--- src/rtl/risc_core_pkg.sv ---
// Shared constants for the risc_core8 single-cycle CPU: widths, opcodes,
// ALU function codes and instruction field bit positions.
package risc_core_pkg;

  localparam int unsigned DATA_W   = 8;
  localparam int unsigned ADDR_W   = 8;
  localparam int unsigned INSTR_W  = 16;
  localparam int unsigned NUM_REGS = 4;
  localparam int unsigned REG_IDX_W = 2;

  localparam logic [3:0] OP_RTYPE = 4'h0;
  localparam logic [3:0] OP_ADDI  = 4'h1;
  localparam logic [3:0] OP_LW    = 4'h2;
  localparam logic [3:0] OP_SW    = 4'h3;
  localparam logic [3:0] OP_BEQ   = 4'h4;
  localparam logic [3:0] OP_JMP   = 4'h5;

  localparam logic [1:0] F_ADD = 2'd0;
  localparam logic [1:0] F_SUB = 2'd1;
  localparam logic [1:0] F_AND = 2'd2;
  localparam logic [1:0] F_OR  = 2'd3;

  // I-type fields
  localparam int unsigned OP_HI   = 15;
  localparam int unsigned OP_LO   = 12;
  localparam int unsigned RS_I_HI = 11;
  localparam int unsigned RS_I_LO = 10;
  localparam int unsigned RT_I_HI = 9;
  localparam int unsigned RT_I_LO = 8;
  localparam int unsigned IMM_HI  = 7;
  localparam int unsigned IMM_LO  = 0;

  // R-type fields
  localparam int unsigned RS_R_HI = 7;
  localparam int unsigned RS_R_LO = 6;
  localparam int unsigned RT_R_HI = 5;
  localparam int unsigned RT_R_LO = 4;
  localparam int unsigned RD_R_HI = 3;
  localparam int unsigned RD_R_LO = 2;
  localparam int unsigned FN_HI   = 1;
  localparam int unsigned FN_LO   = 0;

endpackage

--- src/rtl/risc_alu.sv ---
// Combinational 8-bit ALU: add, subtract, and, or (all modulo 256).
module risc_alu
  import risc_core_pkg::*;
(
  input  logic [7:0] a,
  input  logic [7:0] b,
  input  logic [1:0] op,
  output logic [7:0] y
);

  always_comb begin
    y = '0;
    case (op)
      F_ADD:   y = a + b;
      F_SUB:   y = a - b;
      F_AND:   y = a & b;
      F_OR:    y = a | b;
      default: y = '0;
    endcase
  end

endmodule

--- src/rtl/risc_core8.sv ---
// Single-cycle 8-bit Harvard RISC core: one instruction retires per clock,
// register file and PC live here so they can be probed hierarchically.
module risc_core8
  import risc_core_pkg::*;
(
  input  logic        clk,
  input  logic        reset,
  output logic [7:0]  instr_addr,
  input  logic [15:0] instr_data,
  output logic [7:0]  data_addr,
  output logic        data_write,
  output logic [7:0]  data_out,
  input  logic [7:0]  data_in
);

  logic [ADDR_W-1:0] pc;
  logic [DATA_W-1:0] register_file [NUM_REGS];

  logic [3:0]           op;
  logic [REG_IDX_W-1:0] rs_i, rt_i, rs_r, rt_r, rd_r;
  logic [1:0]           funct;
  logic [DATA_W-1:0]    imm;

  assign op    = instr_data[OP_HI:OP_LO];
  assign rs_i  = instr_data[RS_I_HI:RS_I_LO];
  assign rt_i  = instr_data[RT_I_HI:RT_I_LO];
  assign imm   = instr_data[IMM_HI:IMM_LO];
  assign rs_r  = instr_data[RS_R_HI:RS_R_LO];
  assign rt_r  = instr_data[RT_R_HI:RT_R_LO];
  assign rd_r  = instr_data[RD_R_HI:RD_R_LO];
  assign funct = instr_data[FN_HI:FN_LO];

  // R0 is hard-wired to zero on every read port
  logic [DATA_W-1:0] rs_i_val, rt_i_val, rs_r_val, rt_r_val;
  assign rs_i_val = (rs_i == '0) ? '0 : register_file[rs_i];
  assign rt_i_val = (rt_i == '0) ? '0 : register_file[rt_i];
  assign rs_r_val = (rs_r == '0) ? '0 : register_file[rs_r];
  assign rt_r_val = (rt_r == '0) ? '0 : register_file[rt_r];

  // One ALU serves R-type ops and the base+imm sum for ADDI/LW/SW
  logic              is_rtype;
  logic [DATA_W-1:0] alu_a, alu_b, alu_y;
  logic [1:0]        alu_op;

  assign is_rtype = (op == OP_RTYPE);
  assign alu_a    = is_rtype ? rs_r_val : rs_i_val;
  assign alu_b    = is_rtype ? rt_r_val : imm;
  assign alu_op   = is_rtype ? funct : F_ADD;

  risc_alu u_alu (
    .a  (alu_a),
    .b  (alu_b),
    .op (alu_op),
    .y  (alu_y)
  );

  assign instr_addr = pc;
  assign data_addr  = alu_y;
  assign data_out   = rt_i_val;
  assign data_write = (op == OP_SW) && !reset;

  logic [ADDR_W-1:0]    pc_next;
  logic                 wr_en;
  logic [REG_IDX_W-1:0] wr_idx;
  logic [DATA_W-1:0]    wr_data;

  // Decode: next PC and register write-back
  always_comb begin
    pc_next = pc + ADDR_W'(1);
    wr_en   = 1'b0;
    wr_idx  = '0;
    wr_data = '0;
    case (op)
      OP_RTYPE: begin
        wr_en   = 1'b1;
        wr_idx  = rd_r;
        wr_data = alu_y;
      end
      OP_ADDI: begin
        wr_en   = 1'b1;
        wr_idx  = rt_i;
        wr_data = alu_y;
      end
      OP_LW: begin
        wr_en   = 1'b1;
        wr_idx  = rt_i;
        wr_data = data_in;
      end
      // Adding the 8-bit imm modulo 256 equals adding its sign extension
      OP_BEQ: if (rs_i_val == rt_i_val) pc_next = pc + ADDR_W'(1) + imm;
      OP_JMP: pc_next = imm;
      default: ;
    endcase
  end

  always_ff @(posedge clk) begin
    if (reset) begin
      pc <= '0;
      for (int i = 0; i < NUM_REGS; i++) register_file[i] <= '0;
    end else begin
      pc <= pc_next;
      if (wr_en && (wr_idx != '0)) register_file[wr_idx] <= wr_data;
    end
  end

endmodule

--- config.mk ---
export PLATFORM = ihp-sg13g2
export DESIGN_NAME = risc_core8
export DESIGN_NICKNAME = d
export VERILOG_FILES = /design/src/rtl/risc_core_pkg.sv /design/src/rtl/risc_alu.sv /design/src/rtl/risc_core8.sv
export SDC_FILE = /design/constraint.sdc
export NUM_CORES = 1
export LEC_CHECK = 0
export CAP_MARGIN = 20
export CORE_UTILIZATION = 45
export CTS_CLUSTER_DIAMETER = 150
export DETAILED_ROUTE_END_ITERATION = 8
export DONT_BUFFER_PORTS = 1
export HOLD_SLACK_MARGIN = 0.06
export PLACE_DENSITY_LB_ADDON = 0.08
export SYNTH_ARGS = -nofsm -noshare
export SYNTH_HDL_FRONTEND = slang
export SYNTH_SLANG_ARGS = --single-unit
export TNS_END_PERCENT = 100
--- constraint.sdc ---
create_clock -name clk -period 10 [get_ports clk]
set_clock_uncertainty 0.15 [all_clocks]
set_input_delay 2.5 -clock clk [delete_from_list [all_inputs] [get_ports clk]]
set_output_delay 2.5 -clock clk [all_outputs]
set_load 0.05 [all_outputs]
--- ihp-sg13g2_excerpts/config.mk ---
# Excerpt of ihp-sg13g2/config.mk
# A value set with ?= is a default, which the design's own settings replace.
export DONT_USE_CELLS += \
sg13g2_lgcp_1 \
sg13g2_sighold \
sg13g2_slgcp_1 \
sg13g2_dfrbp_2
export CORE_MARGIN ?= 17.5
export PLACE_DENSITY ?= 0.65
export MIN_ROUTING_LAYER    ?= Metal2
export MAX_ROUTING_LAYER    ?= Metal5
--- ihp-sg13g2_excerpts/tech.lef ---
# Excerpt of ihp-sg13g2/lef/sg13g2_tech.lef
LAYER Metal2
  TYPE ROUTING ;
  DIRECTION VERTICAL ;
  PITCH 0.48 ;
  WIDTH 0.20 ;
END Metal2
LAYER Metal3
  TYPE ROUTING ;
  DIRECTION HORIZONTAL ;
  PITCH 0.42 ;
  WIDTH 0.20 ;
END Metal3
LAYER Metal4
  TYPE ROUTING ;
  DIRECTION VERTICAL ;
  PITCH 0.48 ;
  WIDTH 0.20 ;
END Metal4
LAYER Metal5
  TYPE ROUTING ;
  DIRECTION HORIZONTAL ;
  PITCH 0.42 ;
  WIDTH 0.20 ;
END Metal5
# Excerpt of ihp-sg13g2/lef/sg13g2_stdcell.lef
SITE CoreSite
  CLASS CORE ;
  SIZE 0.48 BY 3.78 ;
END CoreSite
--- ihp-sg13g2_excerpts/setRC.tcl ---
# Excerpt of ihp-sg13g2/setRC.tcl
# Resistance in kohm and capacitance in pF, per um of wire. Final timing uses extracted values instead.
set_layer_rc -layer Metal2 -resistance 2.53519E-03 -capacitance 1.69121E-04
set_layer_rc -layer Metal3 -resistance 1.54329E-03 -capacitance 1.82832E-04
set_layer_rc -layer Metal4 -resistance 6.31424E-04 -capacitance 1.66454E-04
set_layer_rc -layer Metal5 -resistance 6.84051E-04 -capacitance 8.57431E-05
set_wire_rc -signal -resistance 2.07259E-03 -capacitance 1.73072E-04
set_wire_rc -clock -resistance 2.48603E-03 -capacitance 1.44812E-04
--- ihp-sg13g2_excerpts/cells.lib ---
/* Parts of the Liberty data used for synthesis and timing (excerpt, values as in the source).
   Cells: for some kinds of gate, the type with the most total area after synthesis of the first
   run. It also covers part of the worst setup path after synthesis of the first run. Delay tables
   are given for some arcs of that path, cut to the rows and columns near its slews and loads. Where
   several tables fit an arc's edges, the slowest sets its delay; tables that set no delay on this
   path are left out. Further tables are examples, with their first few index points only. Other
   cells, attributes and tables are omitted. */
/* ihp-sg13g2/lib/sg13g2_stdcell_typ_1p20V_25C.lib */
library (sg13g2_stdcell_typ_1p20V_25C) {
  delay_model : table_lookup;
  capacitive_load_unit (1,pf);
  leakage_power_unit : "1pW";
  time_unit : "1ns";
  voltage_unit : "1V";
  nom_temperature : 25;
  nom_voltage : 1.2;
  operating_conditions (sg13g2_stdcell_typ_1p20V_25C) {
    process : 1;
    temperature : 25;
    voltage : 1.2;
  }
  lu_table_template (TIMING_DELAY_7x7ds1) {
    variable_1 : input_net_transition;
    variable_2 : total_output_net_capacitance;
  }
  power_lut_template (passive_POWER_7x1ds1) {
    variable_1 : input_transition_time;
  }
  cell (sg13g2_a21o_1) {
    area : 12.7008;
    pin (X) {
      direction : "output";
      function : "((A1*A2)+B1)";
      timing () {
        related_pin : "A1";
        timing_sense : positive_unate;
        timing_type : combinational;
        when : "!B1";
        cell_fall (TIMING_DELAY_7x7ds1) {
          index_1 ("0.0186, 0.0966");
          index_2 ("0.001, 0.0234, 0.039");
          values ( \
            "0.0920313, 0.15567, 0.191379", \
            "0.121914, 0.18623, 0.222115" \
          );
        }
      }
    }
    pin (A1) {
      direction : "input";
      capacitance : 0.00271758;
    }
    pin (A2) {
      direction : "input";
      capacitance : 0.00280734;
    }
    pin (B1) {
      direction : "input";
      capacitance : 0.00263163;
    }
  }
  cell (sg13g2_a221oi_1) {
    area : 14.5152;
    pin (Y) {
      direction : "output";
      function : "!((A1*A2)+(B1*B2)+C1)";
      timing () {
        related_pin : "A1";
        timing_sense : negative_unate;
        timing_type : combinational;
        when : "(A2 * B1 * !B2 * !C1)";
        cell_rise (TIMING_DELAY_7x7ds1) {
          index_1 ("0.0186, 0.0966, 0.174");
          index_2 ("0.001, 0.0234");
          values ( \
            "0.10679, 0.30735", \
            "0.135137, 0.3378", \
            "0.154811, 0.360753" \
          );
        }
      }
      timing () {
        related_pin : "A2";
        timing_sense : negative_unate;
        timing_type : combinational;
        when : "(A1 * B1 * !B2 * !C1)";
        cell_rise (TIMING_DELAY_7x7ds1) {
          index_1 ("0.0186, 0.0966");
          index_2 ("0.039, 0.0648");
          values ( \
            "0.455509, 0.682144", \
            "0.48724, 0.714417" \
          );
        }
      }
    }
    pin (A1) {
      direction : "input";
      capacitance : 0.00296655;
    }
    pin (A2) {
      direction : "input";
      capacitance : 0.00300247;
    }
    pin (B1) {
      direction : "input";
      capacitance : 0.00292453;
    }
    pin (B2) {
      direction : "input";
      capacitance : 0.00302059;
    }
    pin (C1) {
      direction : "input";
      capacitance : 0.0028559;
    }
  }
  cell (sg13g2_buf_8) {
    area : 23.5872;
    pin (X) {
      direction : "output";
      function : "A";
      timing () {
        related_pin : "A";
        timing_sense : positive_unate;
        timing_type : combinational;
        cell_fall (TIMING_DELAY_7x7ds1) {
          index_1 ("0.0186, 0.0966");
          index_2 ("0.001, 0.1872");
          values ( \
            "0.0630408, 0.128584", \
            "0.100198, 0.166951" \
          );
        }
      }
    }
    pin (A) {
      direction : "input";
      capacitance : 0.00856578;
    }
  }
  cell (sg13g2_dfrbpq_1) {
    area : 48.9888;
    cell_leakage_power : 510.516;
    pin (Q) {
      direction : "output";
      function : "IQ";
    }
    pin (CLK) {
      direction : "input";
      capacitance : 0.00276968;
      internal_power () {
        rise_power (passive_POWER_7x1ds1) {
          index_1 ("0.0186, 0.0966");
          values ( \
            "0.0110468, 0.0106605" \
          );
        }
      }
    }
    pin (D) {
      direction : "input";
      capacitance : 0.00141962;
    }
    pin (RESET_B) {
      direction : "input";
      capacitance : 0.00508666;
    }
    ff (IQ,IQN) {
      clear : "RESET_B'";
      clocked_on : "CLK";
      next_state : "D";
    }
  }
  cell (sg13g2_mux2_1) {
    area : 18.144;
    cell_leakage_power : 246.339;
    pin (X) {
      direction : "output";
      function : "(!S*A0)+(S*A1)";
      timing () {
        related_pin : "S";
        timing_sense : negative_unate;
        timing_type : combinational;
        when : "(A0 * !A1)";
        cell_fall (TIMING_DELAY_7x7ds1) {
          index_1 ("0.174, 0.3294");
          index_2 ("0.001, 0.0234");
          values ( \
            "0.193266, 0.259153", \
            "0.223782, 0.289763" \
          );
        }
      }
    }
    pin (A0) {
      direction : "input";
      capacitance : 0.00278055;
    }
    pin (A1) {
      direction : "input";
      capacitance : 0.00288461;
    }
    pin (S) {
      direction : "input";
      capacitance : 0.00505031;
    }
  }
  cell (sg13g2_o21ai_1) {
    area : 9.072;
    cell_leakage_power : 126.64;
    pin (Y) {
      direction : "output";
      function : "!((A1+A2)*B1)";
    }
    pin (A1) {
      direction : "input";
      capacitance : 0.00337155;
    }
    pin (A2) {
      direction : "input";
      capacitance : 0.0033406;
    }
    pin (B1) {
      direction : "input";
      capacitance : 0.00320963;
    }
  }
  cell (sg13g2_or2_1) {
    area : 9.072;
    pin (X) {
      direction : "output";
      function : "(A+B)";
      timing () {
        related_pin : "B";
        timing_sense : positive_unate;
        timing_type : combinational;
        cell_fall (TIMING_DELAY_7x7ds1) {
          index_1 ("0.0186, 0.0966, 0.174");
          index_2 ("0.001, 0.0234");
          values ( \
            "0.0860163, 0.150795", \
            "0.117977, 0.183621", \
            "0.140645, 0.207804" \
          );
        }
      }
    }
    pin (A) {
      direction : "input";
      capacitance : 0.00246875;
    }
    pin (B) {
      direction : "input";
      capacitance : 0.00229712;
    }
  }
  cell (sg13g2_or4_1) {
    area : 14.5152;
    pin (X) {
      direction : "output";
      function : "(A+B+C+D)";
      timing () {
        related_pin : "A";
        timing_sense : positive_unate;
        timing_type : combinational;
        cell_fall (TIMING_DELAY_7x7ds1) {
          index_1 ("0.0186, 0.0966");
          index_2 ("0.001, 0.0234");
          values ( \
            "0.186325, 0.273292", \
            "0.21251, 0.299456" \
          );
        }
      }
    }
    pin (A) {
      direction : "input";
      capacitance : 0.00258785;
    }
    pin (B) {
      direction : "input";
      capacitance : 0.00249715;
    }
    pin (C) {
      direction : "input";
      capacitance : 0.00246439;
    }
    pin (D) {
      direction : "input";
      capacitance : 0.00238229;
    }
  }
}
### Yosys cells after proc, flatten, opt, wreduce, memory -nomap -nowiden

Memory sizes are Yosys's and may differ from the RTL's.
Cells that the tools add are included.

| storage, ports and cells | value |
|---|---|
| flip-flop bits (word level) | 8 |
| memory bits (writable) | 32 |
| input bits | 26 |
| memories | 1 |

Memory list:

| name | words | width | rd ports | clocked after Yosys merged registers in | wr ports | RTL line | text |
|---|---|---|---|---|---|---|---|
| register_file | 4 | 8 | 4 | 0 | 4 | risc_core8.sv:17 | `logic [DATA_W-1:0] register_file [NUM_REGS];` |

| operators by class | value |
|---|---|
| $add $sub $neg | 4 |
| equality and inequality tests | 9 |
| mux-type cells | 21 |
| bitwise logic cells | 2 |
| reduce and logical (&&, ||, !) cells | 14 |

Operators by type and width:

| cell | count |
|---|---|
| 8-bit 2-to-1 mux | 8 |
| 8-bit one-hot mux with 2 select lines | 2 |
| 8-bit one-hot mux with 4 select lines | 1 |
| 8-bit adder | 2 |
| 2-bit logical NOT | 5 |
| 8-bit by 1-bit adder with 8-bit output, second input constant | 1 |
| 8-bit AND | 1 |
| 4-bit by 2-bit == test with 1-bit output, second input constant | 2 |
| 4-bit by 3-bit == test with 1-bit output, second input constant | 2 |
| 8-bit == test | 1 |
| 8-bit bitwise OR | 1 |
| 8-bit OR reduction | 1 |
| 8-bit subtractor | 1 |
| 1-bit 2-to-1 mux | 7 |
| 2-bit == test, second input constant | 2 |
| 4-bit by 1-bit == test with 1-bit output, second input constant | 1 |
| 4-bit logical NOT | 1 |
| 2-bit 2-to-1 mux | 2 |
| 2-bit one-hot mux with 2 select lines | 1 |
| 2-bit OR reduction | 2 |
| 3-bit OR reduction | 1 |
| 2-bit by 1-bit == test with 1-bit output, second input constant | 1 |
| 1-bit logical AND | 2 |
| 2-bit nonzero test | 1 |
| 1-bit logical NOT | 1 |

### Logic depth before layout (Yosys ltp)

Gate-level depths: netlist of the first run.

| depth | value |
|---|---|
| word-level depth | 10 |
| gate-level depth with buffers | 18 |
| gate-level depth less buffers | 12 |

### Modules after synthesis

Synthesis of the first run repeated with hierarchy kept, for this count alone.

| second synthesis, totals | value |
|---|---|
| cell total of the unflattened synthesis | 637 |
| area total of the unflattened synthesis | 7766.0 µm² |

Modules (own cells, without submodules):

| module | times used | cells each | area an instance (µm²) | sequential area each (µm²) |
|---|---|---|---|---|
| risc_core8 | 1 | 429 | 5688.8 | 1567.6 |
| risc_alu | 1 | 208 | 2077.3 | 0.0 |

### Least setup slack after synthesis of the first run

No wires, ideal clock.

| timing path | value |
|---|---|
| path type | input to output |
| start | in instr_data[14] |
| end | out data_addr[5] |
| arrival | 4.786 ns |
| data required time | 7.350 ns |
| path slack | 2.564 ns |
| stages on the path | 15 |
| path buffers | 6 |
| path through | buf_8 -> or4_1 -> buf_4 -> buf_16 -> a21o_1 -> buf_1 -> a221oi_1 -> a21o_1 -> a221oi_1 -> buf_1 -> or2_1 -> buf_2 -> a221oi_1 -> mux2_1 -> a221oi_1 |

| between the ends | value |
|---|---|
| word-level cells in the longest chain between the ends | 4 |
| elaborated cells between the ends (all ways) | 13 |
| those cells by class | add/sub: 2; eq/ne: 3; mux: 4; bitwise: 2; reduce/logical: 2 |

Ends and longest elaborated chain:

| item | RTL line | text |
|---|---|---|
| from (decl) | risc_core8.sv:9 | `input logic [15:0] instr_data,` |
| 4-bit logical NOT * | risc_core8.sv:45 | `assign is_rtype = (op == OP_RTYPE);` |
| 8-bit 2-to-1 mux, or another cell as far along | risc_core8.sv:46 | `assign alu_a = is_rtype ? rs_r_val : rs_i_val;` |
| 8-bit subtractor, or another cell as far along | risc_alu.sv:15 | `F_SUB: y = a - b;` |
| 8-bit one-hot mux with 4 select lines * | risc_alu.sv:13 | `case (op)` |
| to (decl) | risc_core8.sv:10 | `output logic [7:0] data_addr,` |

Mark *: on every way between the ends. The rest lies on a longest branch, timed or not.

### Worst setup path in the final report of the first run

Ends and elaborated chain as after synthesis.

### The excerpt's cells in the synthesized netlist of the first run

Cells by type:

| cell type | count | area (µm²) |
|---|---|---|
| dfrbpq_1 | 32 | 1567.6 |
| o21ai_1 | 69 | 626.0 |
| mux2_1 | 33 | 598.8 |
| a221oi_1 | 27 | 391.9 |
| a21o_1 | 15 | 190.5 |
| buf_8 | 3 | 70.8 |
| or2_1 | 6 | 54.4 |
| or4_1 | 1 | 14.5 |
| other types (27) | 461 | 4246.0 |
| total | 647 | 7760.5 |

### Worst setup path after synthesis of the first run, arc by arc

No wires, ideal clock.

| start of the path | value |
|---|---|
| path type | input to output |
| input arrival | 2.5000 ns |

Arcs:

| cell type | pins | edge in and out | input slew (ns) | fanout | output load (pF) | cell delay (ns) |
|---|---|---|---|---|---|---|
| buf_8 | A -> X | fall -> fall | 0.0000 | 6 | 0.0227 | 0.0618 |
| or4_1 | A -> X | fall -> fall | 0.0235 | 1 | 0.0036 | 0.1978 |
| buf_4 | A -> X | fall -> fall | 0.0438 | 5 | 0.0299 | 0.0947 |
| buf_16 | A -> X | fall -> fall | 0.0381 | 10 | 0.0310 | 0.0777 |
| a21o_1 | A1 -> X | fall -> fall | 0.0224 | 1 | 0.0022 | 0.0970 |
| buf_1 | A -> X | fall -> fall | 0.0262 | 6 | 0.0202 | 0.1034 |
| a221oi_1 | A1 -> Y | fall -> rise | 0.0706 | 1 | 0.0028 | 0.1424 |
| a21o_1 | A2 -> X | rise -> rise | 0.1069 | 3 | 0.0113 | 0.1538 |
| a221oi_1 | B1 -> Y | rise -> fall | 0.0609 | 1 | 0.0022 | 0.0683 |
| buf_1 | A -> X | fall -> fall | 0.0834 | 5 | 0.0142 | 0.1132 |
| or2_1 | B -> X | fall -> fall | 0.0542 | 1 | 0.0026 | 0.1052 |
| buf_2 | A -> X | fall -> fall | 0.0282 | 5 | 0.0152 | 0.0846 |
| a221oi_1 | A1 -> Y | fall -> rise | 0.0365 | 2 | 0.0103 | 0.1969 |
| mux2_1 | S -> X | rise -> fall | 0.1974 | 1 | 0.0030 | 0.2036 |
| a221oi_1 | A2 -> Y | fall -> rise | 0.0377 | 2 | 0.0529 | 0.5857 |

| end of the path | value |
|---|---|
| arrival | 4.7861 ns |
| data required time | 7.3500 ns |
| path slack | 2.5639 ns |

==> flow_metrics.tcl, run 1 <==
set metrics [dict create \
    outcome "complete, no violations" \
    track_usage_pct 9.404 \
    hold_buffers 0 \
    antenna_found_initial 0 \
    power_density_nw_per_um2 45.96 \
    overflow 0 \
    cp-start-kind "primary input" \
    crit_top_cell "a221oi_1" \
    finalWeightedCongestion 0.4956 \
    timing.final.hold_violations 0 \
    grt_max_degree 23 \
    rows 34 \
    drive_above_1_share_pct 3.077 \
    fin_crit_ns 7.746 \
    post_cts_resize_count 0 \
    crit_chain "nor4_2, buf_1, buf_1, nor3_1, nand2b_1, and3_1, xnor2_1, a221oi_1, o21ai_1, a221oi_1, mux2_1, a221oi_1" \
    crit_type "primary input to output pin" \
    final.setup.tns_ns 0 \
    path_depth 12 \
    fillers 1093 \
    dieArea_sq_um 27670 \
    layout_common_cells "nand2_1, o21ai_1, a21oi_1, nor2_1, a22oi_1" \
    fp.coreArea_sq_um 16840 \
    register_area_sq_um 1568 \
    synth_seq_cells 32 \
    final_max_slew_viol_count 0 \
    grt_pass1_vias 4370 \
    cp_top_family "compound AO/OA/AOI/OAI gates" \
    synth.distinct_cells 35 \
    whs_path_depth 2 \
    rr_startpoint "register_file[2][1]" \
    clkLatencyLatePin_ns 0.22 \
    hp-start "register_file[3][6]" \
    cp_num_buf_inv 2 \
    tapCellCount 0 \
    crit_required_ns 7.35 \
    finalSetupViolations 0 \
    post_dp_cell_area_sq_um 7575 \
    ant_nets 0 \
    ioPinCount 51 \
    initial_utilization_pct 46.09 \
    post-cts-setup-buffers 0 \
    synth_cells 647 \
    slew_headroom_pct 67.87 \
    finalWirelength_mm 19.50 \
    place_hpwl_mm 15.67 \
    fmax_mhz 129.1 \
    synth_area_leaders "dfrbpq_1, o21ai_1, mux2_1" \
    clk_pin_slew_worst_paths_ns 0.04 \
    cp_max_fo 8 \
    antenna_cells 0 \
    ir_worst_vdd_mv 1.692 \
    grt_pass1_wl_mm 29.99 \
    endpoint_kind "output pin" \
    detail_route.wl_per_cell_microns 29.99 \
    htree_levels 3 \
    numCtsBuffers 9 \
    io_buffers 0 \
    yosysTopAreaCellShare_pct 20.20 \
    cts_tree "built" \
    synth_ff_type "dfrbpq_1" \
    p_leak_nw 585.6 \
    multi_input_area_sq_um 5449 \
    worst-slew-pin-transition_ns 0.8057 \
    syn_to_final_growth_pct -0.7246 \
    drv_fanout 0 \
    period_share_pct 77.46 \
    cts_root_buf "buf_4" \
    slowest_stage "a221oi_1" \
    clk_path_buf_depth 2 \
    worstRegToRegCells 12 \
    die_w_microns 166.3 \
    viasPerCell 7.195 \
    yosysWarnings 1 \
    cts_sinks 32 \
    maxCapViolations 0 \
    critPathMaxStageDelay_ns 0.66 \
    syn_avg_cell_area_sq_um 12.00 \
    final_common_cell "nand2_1" \
    rsz0062_at_grt "false" \
    arrival_ns 5.10 \
    hold_path.class "flop to flop" \
    firstDrtPassIters 4 \
    ys_seq_area_share_pct 20.20 \
    drc 0 \
    startpoint "instr_data[14]" \
    final_nets 678 \
    vias 4677 \
    power.total_uw 354.2 \
    die_h_microns 166.3 \
    synth_top_area_cell "dfrbpq_1" \
    drt_iter0_markers 342 \
    fin_area_sq_um 7706 \
    synth_area_sq_um 7762 \
]
## through the flow
step,setup WS [ns],hold slack [ns],utilization [%],cells
after floorplan,2.564,0.1424,-,678
after global placement,2.354,0.1844,44.98,641
after detailed placement,2.269,0.2011,44.98,641
after CTS,2.258,0.2129,45.76,650
after global routing,2.022,0.2320,45.76,650
final,2.254,0.2023,45.76,650
## where the power goes
part / switching, mW / internal (mW)
Clock: 0.0324 / 0.0329
Sequential: 0.00916 / 0.180
Combinational: 0.0656 / 0.0338
## path summary, 6_finish.rpt
| kind | end | slack, ns |
|---|---|---|
| min reg2reg | register_file[3][6] | 0.20 |
| max reg2reg | register_file[3][5] | 6.48 |
| min | register_file[3][6] | 0.20 |
| max | data_addr[5] | 2.25 |
## flip-flops by register name, indices dropped and copies added (netlist names)
register	count
register_file	24
instr_addr	8
## tightest hold or removal path, stage by stage, from the launching register on
cell and delay, ns:
dfrbpq_1 0.22, nand2_1 0.05, o21ai_1 0.05
## synth_stat cells (7+ instances only)
cell type   n
o21ai_1    69
a21oi_1    56
a22oi_1    40
nand4_1     9
dfrbpq_1   32
buf_1      41
nand3_1    17
nor3_1     18
inv_1      32
a221oi_1   27
nand2b_1   15
a21o_1     15
nor2_1     49
and3_1      8
xor2_1      7
nand2_1    77
mux2_1     33
buf_2       7
and2_1     14
xnor2_1    27
nor2b_1    16
## cells by family (layout without fill, tap and decap cells)
logic type | after synthesis | count (layout) | share of synthesized area, %
compound gates | 212 | 212 | 28.64
xor+xnor | 34 | 34 | 6.359
mux | 33 | 33 | 7.715
buf+inv | 90 | 62 | 9.516
flops | 32 | 32 | 20.20
simple gates | 245 | 245 | 27.47
other cells | 1 | 32 | 0.09352
## layout make-up
| class | count | area share [%] |
|---|---|---|
| tie | 32 | 3.014 |
| multi-input combinational | 524 | 70.71 |
| timing repair buffer | 21 | 1.978 |
| inverter | 32 | 2.260 |
| clock buffer | 9 | 1.695 |
| sequential | 32 | 20.34 |
## per-layer routing
layer | wire, microns | global-route usage, % | part of all wire, % | vias up
Metal1 | - | - | - | 2294
Metal2 | 9828 | 24.34 | 50 | 2172
Metal3 | 8417 | 14.33 | 43 | 209
Metal4 | 1229 | 0.1310 | 6.3 | 2
Metal5 | 21 | 0 | 0.11 | -
(Power assumes the default switching activity.)
==> inputs of run 2 (changes only) <==
- clock period: 10 -> 8 ns (I/O delays scaled with it)
==> run 2 against run 1 <==
  * First-iteration DRC count is 2.0% higher
  * Final area hardly changed
  * Register-to-register slack worse by 2.0 ns
  * Sequential share of layout area hardly changed
  * Sequential cell count stayed put
  * Non-clock buffer count is 1 lower
  * Hold slack worse by 0.011 ns
  * Clock-buffer cell count stayed put
==> flow_metrics.tcl, run 2 (same netlist as run 1, synthesis figures left out) <==
set metrics [dict create \
    viasPerCell 7.035 \
    drive_above_1_share_pct 3.082 \
    worstRegToRegCells 12 \
    register_area_sq_um 1568 \
    post-route-worst-setup-slack_ns 1.254 \
    ioPinCount 51 \
    arrival_ns 4.60 \
    whs_path_depth 2 \
    switching_power_uw 133.5 \
    antenna_cells 0 \
    largest_reg_flops 24 \
    rsz0062_at_grt "false" \
    cts_tree "built" \
    grt_max_degree 23 \
    drc 0 \
    r2r-end "register_file[3][5]" \
    timing.final.hold_violations 0 \
    htree_levels 3 \
    drv_fanout 0 \
    slew_headroom_pct 67.78 \
    dp_slack_ns 1.273 \
    rrSetupSlack_ns 4.52 \
    slowest_stage "a221oi_1" \
    grt_pass1_vias 4376 \
    tapCellCount 0 \
    final.setup.tns_ns 0 \
    overflow 0 \
    cts_root_buf "buf_4" \
    hold_buffers 0 \
    cp_max_fo 8 \
    combPwrFrac_pct 28.0 \
    crit_type "primary input to output pin" \
    finalWirelength_mm 19.07 \
    rr_startpoint "register_file[2][1]" \
    crit_top_cell "a221oi_1" \
    die_w_microns 166.3 \
    cp-start-kind "primary input" \
    finalSetupViolations 0 \
    critPathMaxStageDelay_ns 0.66 \
    dp_cells 640 \
    p_sw_share_pct 30.20 \
    numCtsBuffers 9 \
    fin_cells 649 \
    grt_pass1_wl_mm 29.91 \
    period_share_pct 84.33 \
    clk_pin_slew_worst_paths_ns 0.04 \
    startpoint "instr_data[14]" \
    detail_route.wl_per_cell_microns 29.38 \
    vias 4566 \
    fp.coreArea_sq_um 16840 \
    clk_path_buf_depth 2 \
    endpoint_kind "output pin" \
    clkLatencyLatePin_ns 0.23 \
    fillers 1100 \
    post_cts_resize_count 0 \
    final_max_slew_viol_count 0 \
    initial_utilization_pct 46.09 \
    p_seq_share_pct 53.4 \
    post-cts-setup-buffers 0 \
    multi_input_area_sq_um 5449 \
    syn_to_final_growth_pct -0.8181 \
    clock_power_share_pct 18.6 \
    io_buffers 0 \
    place_hpwl_mm 15.27 \
    p_int_uw 308.0 \
    drt_iter0_markers 349 \
    outcome "complete, no violations" \
    crit_chain "nor4_2, buf_1, nand2b_1, a221oi_1, a221oi_1, a21o_1, a221oi_1, o21ai_1, a221oi_1, mux2_1, a221oi_1" \
    worst-slew-pin-transition_ns 0.8078 \
    antenna_found_initial 0 \
    crit_required_ns 5.85 \
    track_usage_pct 9.308 \
    ant_nets 0 \
    final_common_cell "nand2_1" \
    die_h_microns 166.3 \
    final_nets 677 \
    finalWeightedCongestion 0.4840 \
    firstDrtPassIters 5 \
    dieArea_sq_um 27670 \
    cp-endpoint "data_addr[5]" \
    layout_common_cells "nand2_1, o21ai_1, a21oi_1, nor2_1, a22oi_1" \
    fmax_mhz 148.2 \
    hold_path.class "flop to flop" \
    rows 34 \
    maxCapViolations 0 \
    fin_crit_ns 6.746 \
    ir_worst_vdd_mv 1.200 \
    power_density_nw_per_um2 57.43 \
    cts_sinks 32 \
    p_leak_nw 586.7 \
    regMostFlops "register_file" \
]
-- run 2: cell count changes in the layout (fill, tap and decap cells not counted), sizes merged --
cell  previous run  this run
buf             30        29
-- run 2: layout make-up --
type,instances,area share (%)
Timing Repair Buffer,20,1.885
Multi-Input combinational cell,524,70.78
Tie cell,32,3.017
Clock buffer,9,1.697
Sequential cell,32,20.36
Inverter,32,2.263
-- run 2: worst max-delay path, delay by kind of cell --
kind,cells,cell delay [ns]
multiplexers,1,0.21
AND/OR/NAND/NOR,2,0.37
buffers and inverters,1,0.23
AO/OA/AOI/OAI,7,1.78
-- run 2: how the worst min path moves through the flow --
stage	to	from	slack, ns
floorplan	register_file[3][6]	register_file[3][6]	0.14
CTS	register_file[3][6]	register_file[3][6]	0.19
global placement	register_file[3][6]	register_file[3][6]	0.19
global route	register_file[3][6]	register_file[3][6]	0.23
detailed placement	register_file[3][6]	register_file[3][6]	0.18
finish	register_file[3][6]	register_file[3][6]	0.19
-- run 2: layer usage --
metal	part of all wire, %	track usage (%)	routed length, microns
Metal4	5.4	0.04911	1034
Metal2	51	24.21	9717
Metal3	43	14.15	8289
Metal5	0.15	0	28
-- run 2: through the flow --
step	util (%)	power [mW]	cell area [sq um]	hold slack, ns
6_report	45.71	0.4421	7699	0.1911
3_5_place_dp	44.94	0.3613	7568	0.1822
5_1_grt	45.71	0.4643	7699	0.2285
3_3_place_gp	44.94	0.3598	7568	0.1946
4_1_cts	45.71	0.4427	7699	0.1927
2_1_floorplan	-	0.3475	7987	0.1424
-- run 2: power by group through the flow --
stage	clock [mW]	sequential (mW)	combinational, mW
after CTS	0.0834	0.236	0.123
final	0.0820	0.236	0.124
after global routing	0.0901	0.237	0.137
after floorplan	0	0.235	0.112
after global placement	0	0.239	0.121
after detailed placement	0	0.239	0.123
==> inputs of run 3 (changes only) <==
- ABC_AREA: unset -> 1
- clock period: 8 -> 6 ns (I/O delays scaled with it)
==> run 3 against run 2 <==
  * First-iteration DRC count down 15%
  * Die area down 15%
  * Via count down 19%
  * Critical endpoint is now data_addr[6]
  * Final area down 16%
==> flow_metrics.tcl, run 3 <==
set metrics [dict create \
    final_max_slew_viol_count 0 \
    synth_cells 549 \
    crit_type "primary input to output pin" \
    whs_path_depth 2 \
    syn_to_final_growth_pct 3.502 \
    worst-slew-pin-transition_ns 0.6948 \
    p_leak_nw 439.5 \
    final_core_util_pct 48.65 \
    regMostFlops "register_file" \
    overflow 0 \
    drt_iter0_markers 298 \
    layout_common_cells "nand2_1, o21ai_1, inv_1, a21oi_1, a22oi_1" \
    grt_pass1_vias 3565 \
    yosysTopAreaCellShare_pct 25.01 \
    maxCapViolations 0 \
    fp.coreArea_sq_um 13340 \
    clk_path_buf_depth 2 \
    yosysMostFrequentCell "nand2_1" \
    slew_headroom_pct 72.29 \
    timing.final.hold_violations 0 \
    ys_seq_area_share_pct 25.01 \
    place_hpwl_mm 12.47 \
    rows 30 \
    cts_sinks 32 \
    synth_ff_type "dfrbpq_1" \
    cts_tree "built" \
    period_share_pct 86.17 \
    initial_utilization_pct 47.01 \
    worstRegToRegCells 19 \
    cts_root_buf "buf_4" \
    final.setup.tns_ns 0 \
    cp_max_fo 7 \
    final_common_cell "nand2_1" \
    finalWeightedCongestion 0.4981 \
    tapCellCount 0 \
    viasPerCell 6.350 \
    syn_avg_cell_area_sq_um 11.42 \
    startpoint "instr_data[14]" \
    synth.top_cells.by_count "nand2_1, o21ai_1, inv_1" \
    numCtsBuffers 9 \
    yosysWarnings 1 \
    power.total_uw 554.3 \
    grt_max_degree 21 \
    cp-start-kind "primary input" \
    finalWirelength_mm 15.23 \
    htree_levels 3 \
    ir_worst_vdd_mv 1.487 \
    drive_above_1_share_pct 9.091 \
    hold_end "register_file[1][5]" \
    antenna_cells 0 \
    clkLatencyLatePin_ns 0.23 \
    io_buffers 0 \
    hold_path.class "flop to flop" \
    final_nets 611 \
    largest_reg_flops 24 \
    ioPinCount 51 \
    fillers 878 \
    die_w_microns 153.0 \
    finalSetupViolations 0 \
    hold_buffers 0 \
    drv_fanout 0 \
    synth_top_area_cell "dfrbpq_1" \
    firstDrtPassIters 5 \
    r2r-end "register_file[3][6]" \
    outcome "complete, no violations" \
    vias 3702 \
    synth_area_leaders "dfrbpq_1, o21ai_1, nand2_1" \
    detail_route.wl_per_cell_microns 26.12 \
    ant_nets 0 \
    dieArea_sq_um 23420 \
    rrSetupSlack_ns 3.34 \
    fmax_mhz 193.4 \
    hp-start "register_file[1][5]" \
    post_cts_resize_count 0 \
    rr_startpoint "register_file[2][0]" \
    rsz0062_at_grt "false" \
    antenna_found_initial 0 \
    synth_area_sq_um 6269 \
    die_h_microns 153.0 \
    endpoint_kind "output pin" \
    clk_pin_slew_worst_paths_ns 0.04 \
    crit_required_ns 4.35 \
    synth_seq_cells 32 \
    synth.distinct_cells 32 \
    power_density_nw_per_um2 85.44 \
    post-cts-setup-buffers 0 \
    fin_crit_ns 5.170 \
    grt_pass1_wl_mm 24.18 \
    arrival_ns 3.52 \
    track_usage_pct 9.029 \
    drc 0 \
]
==> run 3: cell count changes after synthesis, moves of 8 or more <==
| cell | delta |
|---|---|
| inv_1 | +30 |
| nand2_2 | +23 |
| nand4_1 | -8 |
| nand2_1 | +8 |
| a221oi_1 | -27 |
| o21ai_1 | +14 |
| and2_1 | -12 |
| nor2_1 | -15 |
| nor3_1 | -13 |
| buf_1 | -31 |
| and3_1 | -8 |
| a21o_1 | -14 |
| mux2_1 | -33 |
==> run 3: report_power, final <==
group	switching [mW]	total, mW	internal [mW]
clock network	0.0530	0.108	0.0548
registers	0.00862	0.304	0.295
logic	0.102	0.142	0.0404
total	0.163	0.554	0.391
==> run 3: cell type report <==
class                           instances  area (sq um)  area share, %
Clock buffer                            9         130.6          2.013
Tie cell                               32         232.2          3.579
Sequential cell                        32          1568          24.16
Timing Repair Buffer                   16         116.1          1.790
Inverter                               67         399.2          6.152
Multi-Input combinational cell        427          4042          62.30
==> run 3: worst max-delay path, stage by stage <==
cell and delay [ns]:
nor2_2 0.08, nand2_2 0.07, a21oi_2 0.12, buf_1 0.21, a21oi_2 0.12, nand2_2 0.06, nand3_1 0.12, a21oi_2 0.12
o21ai_1 0.11, nand2_2 0.05, nand2_2 0.06, nand2_2 0.04, nand2_2 0.06, nand2_2 0.04, nand2_2 0.06, nand2_2 0.04
nand2_2 0.05, nand2_2 0.05, nand2_1 0.05, o21ai_1 0.49
==> run 3: worst max-delay path by stage <==
stage	cells past startpoint	to	slack, ns
after CTS	20	data_addr[6]	0.81
final	20	data_addr[6]	0.83
after global placement	21	data_addr[6]	0.87
after detailed placement	20	data_addr[6]	0.81
after floorplan	19	data_addr[6]	1.12
after global routing	20	data_addr[6]	0.61
==> run 3: per-layer routing <==
metal | global-route usage (%) | routed length, microns | vias to the layer above
Metal5 | 0 | 8 | -
Metal4 | 0 | 653 | 2
Metal3 | 13.58 | 6586 | 115
Metal2 | 23.78 | 7979 | 1687
Metal1 | - | - | 1898
==> run 3: logic make-up (layout without fill, tap and decap cells) <==
group                  after synthesis  in the layout  share of synthesized area (%)
other                                1             32                         0.1158
XOR/XNOR                            36             36                          8.338
AO/OA/AOI/OAI                      183            183                          28.15
AND/OR/NAND/NOR                    208            208                          27.99
buffers and inverters               89             92                          10.39
flip-flops                          32             32                          25.01
==> run 3: metrics by stage <==
step,cells,worst slack (ns),instance area (sq um),hold slack (ns)
floorplan,580,1.122,6494,0.1276
global placement,574,0.8682,6358,0.1424
detailed placement,574,0.8127,6358,0.1475
CTS,583,0.8069,6488,0.1588
global route,583,0.6117,6488,0.1835
finish,583,0.8296,6488,0.1599
